File: src/rtl/input_debounce_pkg.sv
// Shared definitions for the input-conditioning stages.
//
// Contents:
//   deb_state_t  - 2-bit state encoding of the debounce FSM
//   is_pending() - true for the two states in which the stability counter runs
package input_debounce_pkg;

    typedef enum logic [1:0] {
        STABLE_LO = 2'd0,
        PEND_HI   = 2'd1,
        STABLE_HI = 2'd2,
        PEND_LO   = 2'd3
    } deb_state_t;

    function automatic logic is_pending(input deb_state_t s);
        return (s == PEND_HI) || (s == PEND_LO);
    endfunction

endpackage

File: src/rtl/input_debounce_sync_2ff.sv
// Two-flop synchronizer for a single asynchronous level.
//
// Ports:
//   CLK  in   system clock, rising edge
//   RST  in   synchronous active-high reset, clears both flops
//   D    in   asynchronous input level
//   Q    out  synchronized level (second flop)
module sync_2ff (
    input  logic CLK,
    input  logic RST,
    input  logic D,
    output logic Q
);

    logic meta;

    always_ff @(posedge CLK) begin
        if (RST) begin
            meta <= 1'b0;
            Q    <= 1'b0;
        end else begin
            meta <= D;
            Q    <= meta;
        end
    end

endmodule

File: src/rtl/input_debounce.sv
// Switch/button debouncer.
//
// RAW_IN is synchronized by sync_2ff; the FSM only looks at the synchronized
// value. A new level is accepted once it has been seen on DEBOUNCE_CYCLES+1
// consecutive edges (entry into PEND plus DEBOUNCE_CYCLES counted edges).
// All outputs are registered, so nothing combinational reaches them from RAW_IN.
//
// Ports:
//   CLK        in   system clock, rising edge
//   RST        in   synchronous active-high reset
//   RAW_IN     in   asynchronous raw switch level
//   LEVEL      out  debounced level (registered)
//   RISE       out  one-cycle pulse in the cycle LEVEL goes 0->1
//   FALL       out  one-cycle pulse in the cycle LEVEL goes 1->0
//   DBG_STATE  out  current FSM state, for observation only
//
// Handshake: none; RAW_IN is a free-running level, outputs are plain
// registered levels/pulses with no valid/ready protocol.
module input_debounce
    import input_debounce_pkg::*;
#(
    parameter int DEBOUNCE_CYCLES = 1000000,
    parameter int CNT_W           = $clog2(DEBOUNCE_CYCLES)
) (
    input  logic       CLK,
    input  logic       RST,
    input  logic       RAW_IN,
    output logic       LEVEL,
    output logic       RISE,
    output logic       FALL,
    output logic [1:0] DBG_STATE
);

    localparam logic [CNT_W-1:0] CNT_LAST = CNT_W'(DEBOUNCE_CYCLES - 1);

    logic             sync;
    deb_state_t       state, state_next;
    logic [CNT_W-1:0] cnt, cnt_next;
    logic             level_next, rise_next, fall_next;

    sync_2ff u_sync (
        .CLK (CLK),
        .RST (RST),
        .D   (RAW_IN),
        .Q   (sync)
    );

    always_ff @(posedge CLK) begin
        if (RST) begin
            state <= STABLE_LO;
            cnt   <= '0;
            LEVEL <= 1'b0;
            RISE  <= 1'b0;
            FALL  <= 1'b0;
        end else begin
            state <= state_next;
            cnt   <= cnt_next;
            LEVEL <= level_next;
            RISE  <= rise_next;
            FALL  <= fall_next;
        end
    end

    always_comb begin
        state_next = state;
        cnt_next   = cnt;
        level_next = LEVEL;
        rise_next  = 1'b0;
        fall_next  = 1'b0;
        case (state)
            STABLE_LO: begin
                level_next = 1'b0;
                if (sync) begin
                    state_next = PEND_HI;
                    cnt_next   = '0;
                end
            end
            PEND_HI: begin
                if (!sync) begin
                    state_next = STABLE_LO;
                end else if (cnt == CNT_LAST) begin
                    state_next = STABLE_HI;
                    level_next = 1'b1;
                    rise_next  = 1'b1;
                end else begin
                    cnt_next = cnt + 1'b1;
                end
            end
            STABLE_HI: begin
                level_next = 1'b1;
                if (!sync) begin
                    state_next = PEND_LO;
                    cnt_next   = '0;
                end
            end
            PEND_LO: begin
                if (sync) begin
                    state_next = STABLE_HI;
                end else if (cnt == CNT_LAST) begin
                    state_next = STABLE_LO;
                    level_next = 1'b0;
                    fall_next  = 1'b1;
                end else begin
                    cnt_next = cnt + 1'b1;
                end
            end
            default: begin
                // Unreachable encodings fall back to a quiet low state.
                state_next = STABLE_LO;
                cnt_next   = '0;
                level_next = 1'b0;
            end
        endcase
        // Counter only moves while a transition is pending; it is held otherwise.
        if (!is_pending(state) && !is_pending(state_next)) begin
            cnt_next = cnt;
        end
    end

    assign DBG_STATE = state;

endmodule
File: config.mk
export PLATFORM = asap7
export DESIGN_NAME = input_debounce
export DESIGN_NICKNAME = d
export VERILOG_FILES = /design/src/rtl/input_debounce_pkg.sv /design/src/rtl/input_debounce_sync_2ff.sv /design/src/rtl/input_debounce.sv
export SDC_FILE = /design/constraint.sdc
export NUM_CORES = 1
export LEC_CHECK = 0
export BUFFER_PORTS_ARGS = -buffer_cell BUFx4_ASAP7_75t_R
export CORE_UTILIZATION = 36
export CORNER = TC
export CTS_BUF_LIST = BUFx8_ASAP7_75t_R
export CTS_CLUSTER_SIZE = 24
export DETAILED_ROUTE_END_ITERATION = 7
export GPL_ROUTABILITY_DRIVEN = 0
export PLACE_DENSITY = 0.54
export SLEW_MARGIN = 25
export SYNTH_ARGS = -nofsm -noshare
export SYNTH_HDL_FRONTEND = slang
export SYNTH_SLANG_ARGS = --single-unit
File: constraint.sdc
# times in ps, capacitances in fF
create_clock -name CLK -period 680 [get_ports CLK]
set_input_delay 102 -clock CLK [delete_from_list [all_inputs] [get_ports CLK]]
set_output_delay 102 -clock CLK [all_outputs]
set_load 1 [all_outputs]
* Word-level counts from Yosys, hierarchy flattened
Index checks and enable logic that the tools add are counted.
** Storage, ports and cells
- Register bits :: 27
- Bits of input ports :: 3
- Output and inout port bits :: 5
- Logic and storage cells :: 53
** Cells by class
- Add/subtract/negate cells :: 1
- Equal/unequal tests :: 12
- Multiplexer cells :: 19
- Bitwise gates (word level) :: 4
- Reduce and logical (&&, ||, !) cells :: 10
** Operators with widths (number)
- $mux W20 :: 5
- $pmux W20 S4 :: 1
- $add A20 B1 Y20 const B :: 1
- $eq A20 B20 Y1 const B :: 1
- $mux W2 :: 6
- $ne A2 B2 Y1 const B :: 4
- $pmux W2 S4 :: 1
- $eq A2 B2 Y1 const B :: 3
- $reduce_or A3 Y1 :: 2
- $mux W1 :: 5
- $reduce_and A5 Y1 :: 1
- $eq A2 B1 Y1 const B :: 2
- $ne A2 B1 Y1 const B :: 2
- $not A1 Y1 :: 4
- $pmux W1 S4 :: 1
- $reduce_and A4 Y1 :: 1
- $logic_not A1 Y1 :: 2
- $logic_not A2 Y1 :: 1
- $logic_or A1 B1 Y1 :: 2
- $logic_and A1 B1 Y1 :: 1

* Depth between registers and ports, before layout
Gate-level depths: netlist of run 1.
- Depth in word-level cells :: 10
- Depth in mapped cells :: 7
- Mapped depth without buffers :: 5

* Hierarchy
From an unflattened synthesis of run 1, not the netlist that was laid out.
** Unflattened totals
- Cell total of the unflattened synthesis :: 197
- Area, all modules :: 25.413 µm²
** By module, submodules not included
- input_debounce :: instances 1, cells each 191, area an instance 24.494 µm², sequential area each 7.290 µm²
- sync_2ff :: instances 1, cells each 6, area an instance 0.919 µm², sequential area each 0.583 µm²

* Worst setup path before layout of run 1
OpenSTA, ideal clock, no wires.
- Path kind :: flip-flop to flip-flop
- From :: reg cnt[1]
- To :: reg cnt[15]
- Library setup time :: 21.1 ps
- Data arrival time :: 285.2 ps
- Required time :: 658.9 ps
- Setup slack :: 373.7 ps
- Stages on the path, launching flop included :: 7
- Buffers on the path :: 1
- Clock period less this slack :: 306.3 ps
- Path through :: DFFHQNx1 -> OR4x1 -> OR3x1 -> OR5x1 -> BUFx6f -> AO21x2 -> NAND3x2
** Between the ends
- Cells in the longest elaborated chain, start to end :: 10
- Elaborated cells on any way between the ends :: 18
- Those cells by class :: add/sub (1); eq/ne (3); mux (9); bitwise (1); reduce/logical (4)
** RTL lines
- start, declared :: line input_debounce.sv:38 : logic [CNT_W-1:0] cnt, cnt_next;
- start signal, assigned :: line input_debounce.sv:57 : cnt <= cnt_next;
- $eq A20 B20 Y1 :: line input_debounce.sv:81, input_debounce.sv:99
- $mux W2 (on tied branches) :: line input_debounce.sv:99, input_debounce.sv:81
- $mux W2 (on tied branches) :: line input_debounce.sv:97, input_debounce.sv:79
- $pmux W2 S4 :: line input_debounce.sv:70 : case (state)
- $eq A2 B1 Y1 / $eq A2 B2 Y1 (equally long branches) :: line input_debounce_pkg.sv:16 : return (s == PEND_HI) || (s == PEND_LO);
- $logic_or A1 B1 Y1 :: line input_debounce_pkg.sv:16
- $logic_not A1 Y1 :: line input_debounce.sv:115 : if (!is_pending(state) && !is_pending(state_next)) begin
- $logic_and A1 B1 Y1 :: line input_debounce.sv:115
- $not A1 Y1 (no source line)
- $reduce_and A5 Y1 (no source line)
Parallel ways exist; a longest one is shown, timed or not. The select of a mux whose other input is x is not followed.
A chain may end at the register's enable or synchronous reset.

* Final worst setup path of run 1
- From :: reg cnt[1]
- To :: reg cnt[3]
Same word-level chain as after synthesis.

==> results of run 1 <==
## worst max-delay path by stage
stage | start | end | slack [ps]
after floorplan | cnt[1] | cnt[15] | 374
after global placement | cnt[1] | cnt[2] | 299
after detailed placement | cnt[1] | cnt[2] | 294
after CTS | cnt[1] | cnt[3] | 296
after global routing | cnt[1] | cnt[3] | 285
final | cnt[1] | cnt[3] | 293
## critical path, stage by stage, from the launching register on
cell	delay, ps
DFFHQNx1	73
OR4x1	84
OR3x1	43
OR5x1	88
OA211x2	66
AO21x2	26
## flip-flops by register name (all words and copies together) (netlist names)
name,cells
LEVEL,1
FALL,1
RISE,1
cnt,20
u_sync.Q,1
u_sync.meta,1
DBG_STATE,2
## logic make-up after synthesis
logic type	Yosys count	synth area share, %
AND/OR/NAND/NOR	92	36.8
AO/OA/AOI/OAI	42	21.6
buffers and inverters	38	8.39
flip-flops	27	31.2
XOR/XNOR	3	1.97
## stage by stage
step	worst slack, ps	util (%)	std cells	hold slack [ps]	cell area (sq um)
final	293	40.6	261	50.6	27.3
after global routing	285	40.6	261	52.5	27.3
after CTS	296	40.6	261	50.6	27.3
after detailed placement	294	39.7	257	50.1	26.7
after global placement	299	39.7	257	49.8	26.7
after floorplan	374	-	202	48.9	25.2
## per-layer routing
layer	vias up	track usage (%)	share of wire, %
M7	-	0	0
M6	0	0	0
M5	0	0.890	0.79
M4	4	1.75	7.3
M3	85	10.8	46
M2	1030	15.3	45
M1	724	-	-
## cell usage in the layout, fill, tap and decap left out, types with 2 or more instances in the layout
master,count
AOI221x1,2
AO21x2,3
AND4x1,8
OAI21x1,5
AND3x1,6
AOI21x1,5
OAI22x1,5
INVx1,25
DFFHQNx1,27
NOR2x1,13
NOR3x1,3
AO21x1,8
OR5x1,7
AO221x1,2
OR2x2,14
NAND3x2,2
NAND2x1,6
BUFx4,7
AND2x2,3
OA211x2,4
OR3x1,12
OR4x1,16
AO31x2,2
BUFx8,3
AOI211x1,4
## power by group through the flow
stage	combinational (mW)	clock, mW	sequential [mW]
after floorplan	0.00347	0	0.0491
after global placement	0.00401	0	0.0493
after detailed placement	0.00400	0	0.0493
after CTS	0.00402	0.0326	0.0474
after global routing	0.00421	0.0336	0.0473
final	0.00400	0.0323	0.0473
## final cells by class
| class | instances | area (sq um) | share of cell area [%] |
|---|---|---|---|
| sequential | 27 | 7.87 | 28.8 |
| timing repair buffer | 7 | 0.714 | 2.61 |
| inverter | 26 | 1.15 | 4.22 |
| clock inverter | 1 | 0.0875 | 0.320 |
| tap | 60 | 1.75 | 6.40 |
| multi-input combinational | 137 | 15.2 | 55.7 |
| clock buffer | 3 | 0.525 | 1.92 |
==> reports/metrics.csv, run 1 <==
metric,value,unit
status,finished clean,
WP data arrival,433,ps
Core Footprint,67.4,sq um
Comb pwr share,4.8,%
Clk pwr share,38.6,%
largest net degree at the start of global routing,33,
Root Buffer,BUFx8,
slew margin rel.,63.9,%
setup bufs post-CTS,0,
Post-synth top cells,"DFFHQNx1, INVx1, OR4x1",
Leak Pwr,23.0,nW
max-cap violation count,0,
worst-skew pair later-pin latency,48,ps
Power Dens Cells,3060,mW/mm^2
# IOs,8,
CTS max path bufs,2,
Antenna Cells,0,
max-slew violations,0,
setup TNS,0,ps
Synth Instances,202,
die width,10.4,microns
DR pass1 iterations,2,
warnings from Yosys,1,
reg2reg start,cnt[1],
type of the most critical hold path,reg2reg,
Rows,30,
antenna-violating nets left,0,
net load switching power,0.0195,mW
overall die height,10.4,microns
Main synth FF type,DFFHQNx1,
Buffers on Ports,7,
CP endpoint kind,flop,
critical path class,reg2reg,
hold path start,u_sync.meta,
via count,1843,
fin crit period,387,ps
vias per cell,7.06,
htree depth,1,
number of global-route vias before repair,1659,
Post-DP HPWL,352,microns
CTS tree,done,
routed length on M4,37,microns
CTS Buf Count,3,
P&R area growth vs syn,8.39,%
Wirelength per Cell,1.93,microns
fmax,2.59,GHz
# setup viols final,0,
Sw Share,23.3,%
top-area cell type share of the netlist area,31.2,%
flop2flop setup slack,293,ps
ratio of cells with drive above 1 in the final layout,21.9,%
Detailed Route WL,504,microns
"CTS clk-pin slew, worst paths",21,ps
Internal,0.0641,mW
reg2reg path depth,5,
DR WL M3,232,microns
Mapped Nets,205,
wire length on M2,229,microns
Clock Skews,3.11,ps
Filler cells,333,
RSZ-0062 raised after global routing,no,
final worst path period share,56.9,%
worst-margin pin slew,115,ps
hold buffer count at cts,0,
leading area contributor after synthesis,DFFHQNx1,
Synth Area per Inst,0.125,sq um
CP required,726,ps
global-route wire length before repair,825,microns
Worst Setup Start Kind,flop,
Seq cells post-synth,27,
Initial Util,37.4,%
Resized Gates After CTS,0,
crit path max fanout,15,
Design Power,0.0837,mW
Remaining DRCs,0,
"FFs w/ async S/R, synth",0,%
count of different cell masters after synthesis,34,
IR Drop Worst-Case VDD,1270,uV
"Cell Area, Synth",25.2,sq um
nets@finish,205,
# clock sinks,27,
Area contributors post-synth,"DFFHQNx1, OR4x1, OR2x2, NOR2x1, INVx1",
most frequent cell after synthesis,DFFHQNx1,
sequential share of the synthesized area,31.2,%
total track usage,5.92,%
Initial DRC Count,64,
Final Hold Viols,0,
Cells on Worst Hold Path,1,
DIE AREA,107,sq um
GR Overflow Total,0,
Critical R2R Capture,cnt[3],
Reg power frac,56.6,%
WHS Endpoint,u_sync.Q,
No activity file was read; power rests on OpenSTA's default activity.
==> run 2: changes to the inputs <==
- clock period: 680 -> 390 ps (I/O delays scaled with it)
==> run 2 against run 1 <==
- register-to-register slack got worse by 240 ps
- design area rose by 1.6%
- final cell count rose by 1.9%
- worst hold slack got worse by 15 ps
- via count rose by 0.27%
- wire length fell by 0.79%
- first-iteration DRC count fell by 53%
- core utilization rose by 0.65 points
- clock power rose by 75%
- count of clock-buffer cells in the layout did not move
- sequential cell count did not move
- die area did not move
- critical path type unchanged
- largest cell class unchanged
==> reports/metrics.csv, run 2 (synthesized netlist as in run 1, its figures left out) <==
metric,value,unit
slew margin rel.,63.3,%
DR WL M3,235,microns
Clock Skews,3.06,ps
GR Overflow Total,0,
"commonest non-fill, non-tap cells in the layout","DFFHQNx1, INVx1, OR4x1",
final worst path period share,87.6,%
worst-margin pin slew,117,ps
Core Footprint,67.4,sq um
status,finished clean,
# setup viols final,0,
total track usage,5.95,%
setup bufs post-CTS,0,
Buffers on Ports,7,
WP data arrival,386,ps
Rows,30,
global-route wire length before repair,827,microns
vias per cell,6.95,
Design Power,0.146,mW
fmax,2.93,GHz
# IOs,8,
Resized Gates After CTS,0,
Final Hold Viols,0,
die width,10.4,microns
largest net degree at the start of global routing,33,
reg2reg path depth,5,
worst-skew pair later-pin latency,48,ps
nets@finish,210,
max-cap violation count,0,
CTS max path bufs,2,
Remaining DRCs,0,
Setup Slack @ Placement,51.6,ps
routed length on M4,36,microns
ratio of cells with drive above 1 in the final layout,23.8,%
critical-path cell list,"OR2x2, OR5x1, OR5x1, OA211x2, AO21x2",
type of the most critical hold path,in2reg,
wire length on M2,219,microns
"CTS clk-pin slew, worst paths",21,ps
Leak Pwr,23.9,nW
crit path max fanout,15,
Placed Instances,262,
reg2reg start,cnt[16],
"Most flops, register",cnt,
Antenna Cells,0,
CP required,435,ps
"most common cell after layout, fill and taps aside",DFFHQNx1,
Post-DP HPWL,357,microns
"CP delay by family, top",simple AND/OR/NAND/NOR gates,
DIE AREA,107,sq um
fin util,41.2,%
Wirelength per Cell,1.88,microns
antenna-violating nets left,0,
WHS Endpoint,u_sync.meta,
max FFs per register,20,
CTS Buf Count,3,
fin crit period,342,ps
Power Dens Cells,5270,mW/mm^2
Non-Filler Instances,266,
hold path start,RAW_IN,
max-slew violations,0,
worst path bufs/invs,0,
# clock sinks,27,
PnR worst setup slack,48.3,ps
P&R area growth vs syn,10.1,%
Worst Setup Start Kind,flop,
number of global-route vias before repair,1657,
critical path depth,5,
critical path's largest stage delay,92,ps
IR Drop Worst-Case VDD,1990,uV
RSZ-0062 raised after global routing,no,
hold buffer count at cts,0,
DR pass1 iterations,3,
flop2flop setup slack,48,ps
CTS tree,done,
Root Buffer,BUFx8,
Initial Util,37.4,%
setup TNS,0,ps
CP endpoint kind,flop,
critical path class,reg2reg,
Critical R2R Capture,cnt[3],
via count,1848,
most frequent CP cell,OR5x1,
critical path's slowest cell,OR5x1,
overall die height,10.4,microns
Detailed Route WL,500,microns
Cells on Worst Hold Path,2,
Initial DRC Count,30,
htree depth,1,
## run 2: report_power, final
group / total (mW) / switching, mW / internal, mW
logic: 0.00714 / 0.00470 / 0.00242
clock network: 0.0566 / 0.0289 / 0.0277
registers: 0.0825 / 0.000674 / 0.0818
total: 0.146 / 0.0343 / 0.112
## run 2: per-stage QoR
step                      hold slack, ps  cell area (sq um)
after global placement              49.2               27.1
after detailed placement            49.7               27.1
final                               35.1               27.8
after global routing                35.2               27.8
after floorplan                     48.9               25.2
after CTS                           35.2               27.8
## run 2: routing by layer
metal  global-route usage, %  vias to the layer above  part of all wire (%)
M6                         0                        0                     0
M1                         -                      734                     -
M5                      1.66                        0                   1.6
M2                      14.8                     1013                    44
M4                      1.34                        6                   7.2
M3                      11.1                       95                    47
M7                         0                        -                     0
## run 2: worst reg2reg max path, stage delays in order (launching register included)
cell and delay, ps:
DFFHQNx1 67, OR2x2 34, OR5x1 51, OR5x1 93, OA211x2 68, AO21x2 26
## run 2: layout make-up
| class | count | area, sq um |
|---|---|---|
| Sequential cell | 27 | 7.87 |
| Tap cell | 60 | 1.75 |
| Clock buffer | 3 | 0.525 |
| Inverter | 26 | 1.15 |
| Timing Repair Buffer | 12 | 1.15 |
| Multi-Input combinational cell | 137 | 15.2 |
| Fill cell | 359 | 39.6 |
| Clock inverter | 1 | 0.0875 |
## run 2: how the worst max path moves through the flow
stage                       start       to  slack, ps
after CTS                 cnt[16]   cnt[3]         51
after detailed placement  cnt[16]   cnt[2]         52
after global routing      cnt[16]   cnt[3]         44
after floorplan            cnt[1]  cnt[15]         84
after global placement    cnt[16]   cnt[2]         53
final                     cnt[16]   cnt[3]         48
==> run 3: changes to the inputs <==
--- a/config.mk
+++ b/config.mk
@@ -14,3 +14,3 @@
 export GPL_ROUTABILITY_DRIVEN = 0
-export PLACE_DENSITY = 0.54
+export PLACE_DENSITY = 0.55
 export SLEW_MARGIN = 25
==> constraint.sdc (replaced) <==
# times in ps, capacitances in fF
create_clock -name CLK -period 290 [get_ports CLK]
set_input_delay 72.5 -clock CLK [delete_from_list [all_inputs] [get_ports CLK]]
set_output_delay 72.5 -clock CLK [all_outputs]
set_load 1 [all_outputs]
==> run 3 against run 2 <==
- register-to-register slack worse by 41 ps
- die area stayed put
- count of clock-buffer cells in the layout is the same
- setup slack worse by 41 ps
- sequential power increased by 35%
- worst hold slack better by 14 ps
- via count up 6.0%
- sequential share of layout area is 2.5 points lower
- first-iteration DRC count grew 50%
==> reports/metrics.csv, run 3 (synthesized netlist as in run 1, its figures left out) <==
metric,value,unit
status,finished clean,
CTS max path bufs,2,
max-slew violations,0,
WP data arrival,317,ps
Hold Slack,49.3,ps
max FFs per register,20,
Wirelength per Cell,1.72,microns
fin util,45.1,%
worst-margin pin slew,73.3,ps
slew margin rel.,77.1,%
critical path class,reg2reg,
CTS tree,done,
Remaining DRCs,0,
antenna-violating nets left,0,
DR pass1 iterations,3,
Final Hold Viols,0,
Rows,30,
Post-DP HPWL,401,microns
"most common cell after layout, fill and taps aside",BUFx3,
Power Dens Cells,6320,mW/mm^2
ratio of cells with drive above 1 in the final layout,33.6,%
Antenna Cells,0,
IR Drop Worst-Case VDD,1920,uV
# IOs,8,
"CTS clk-pin slew, worst paths",19,ps
Clock Skews,2.06,ps
Initial DRC Count,45,
"Most flops, register",cnt,
die width,10.4,microns
RSZ-0062 raised after global routing,yes,
final worst path period share,97.5,%
Initial Util,37.4,%
global-route wire length before repair,850,microns
overall die height,10.4,microns
type of the most critical hold path,reg2reg,
crit path max fanout,8,
CP required,324,ps
GR Overflow Total,0,
# setup viols final,0,
Core Footprint,67.4,sq um
critical path's largest stage delay,66,ps
"commonest non-fill, non-tap cells in the layout","BUFx3, DFFHQNx1, INVx1",
# clock sinks,27,
Detailed Route WL,507,microns
"CP delay by family, top",simple AND/OR/NAND/NOR gates,
Filler cells,330,
fmax,3.54,GHz
critical path's slowest cell,OR5x2,
P&R area growth vs syn,20.6,%
largest net degree at the start of global routing,21,
multi-input logic area,15.3,sq um
sequential cell area,7.87,sq um
via count,1958,
nets@finish,239,
DIE AREA,107,sq um
worst-skew pair later-pin latency,47,ps
worst path bufs/invs,1,
max-cap violation count,0,
vias per cell,6.64,
fin crit period,283,ps
CP endpoint kind,flop,
Buffers on Ports,7,
Root Buffer,BUFx8,
CTS Buf Count,3,
Leak Pwr,30.2,nW
number of global-route vias before repair,1748,
Worst Setup Start Kind,flop,
htree depth,1,
critical-path cell list,"OR4x1, OR3x1, OR5x2, BUFx6f, AO21x2, NAND3x2",
total track usage,6.11,%
run 3: changes by cell type in the layout (fill, tap and decap cells not counted):
cell / change
OR5x1: -1
BUFx6f: +2
AND3x1: -1
OR5x2: +1
AND3x2: +1
BUFx3: +27
INVx1: +1
INVx4: -1
run 3: worst paths after layout:
path         slack [ps]   startpoint        to  depth (start not counted)
min reg2reg          49  u_sync.meta  u_sync.Q                          1
max reg2reg           7       cnt[2]   cnt[15]                          6
min                  49  u_sync.meta  u_sync.Q                          1
max                   7       cnt[2]   cnt[15]                          6
run 3: power by group:
part,switching (mW),internal (mW)
sequential,0.000617,0.110
clock,0.0346,0.0361
combinational,0.00665,0.00371
run 3: layout make-up:
cell class / instances / share of cell area (%)
Clock buffer: 3 / 1.73
Sequential cell: 27 / 25.9
Multi-Input combinational cell: 137 / 50.2
Inverter: 26 / 3.79
Clock inverter: 1 / 0.144
Timing Repair Buffer: 41 / 12.5
Tap cell: 60 / 5.76
run 3: metal layers:
layer	global-route usage, %	wire (microns)	up-vias
M1	-	-	793
M2	14.8	224	1085
M3	12.0	239	74
M4	1.56	37	6
M5	1.08	5	0
M6	0	0	0
M7	0	0	-
run 3: metrics by stage:
step | std cells | TNS (ps) | instance area (sq um) | total power, mW | setup WS [ps]
2_1_floorplan | 202 | -74.5 | 25.2 | 0.123 | -15.2
3_3_place_gp | 290 | 0 | 29.7 | 0.126 | 1.73
3_5_place_dp | 290 | -1.84 | 29.7 | 0.126 | -1.84
4_1_cts | 294 | 0 | 30.3 | 0.193 | 1.77
5_1_grt | 295 | -1.14 | 30.4 | 0.196 | -1.14
6_report | 295 | 0 | 30.4 | 0.192 | 7.32
run 3: timing repair:
action / in CTS / in global routing
resized for setup: 0 / 2
hold buffers: 0 / 0
endpoints found under the setup margin: 0 / 12
setup buffers: 0 / 1
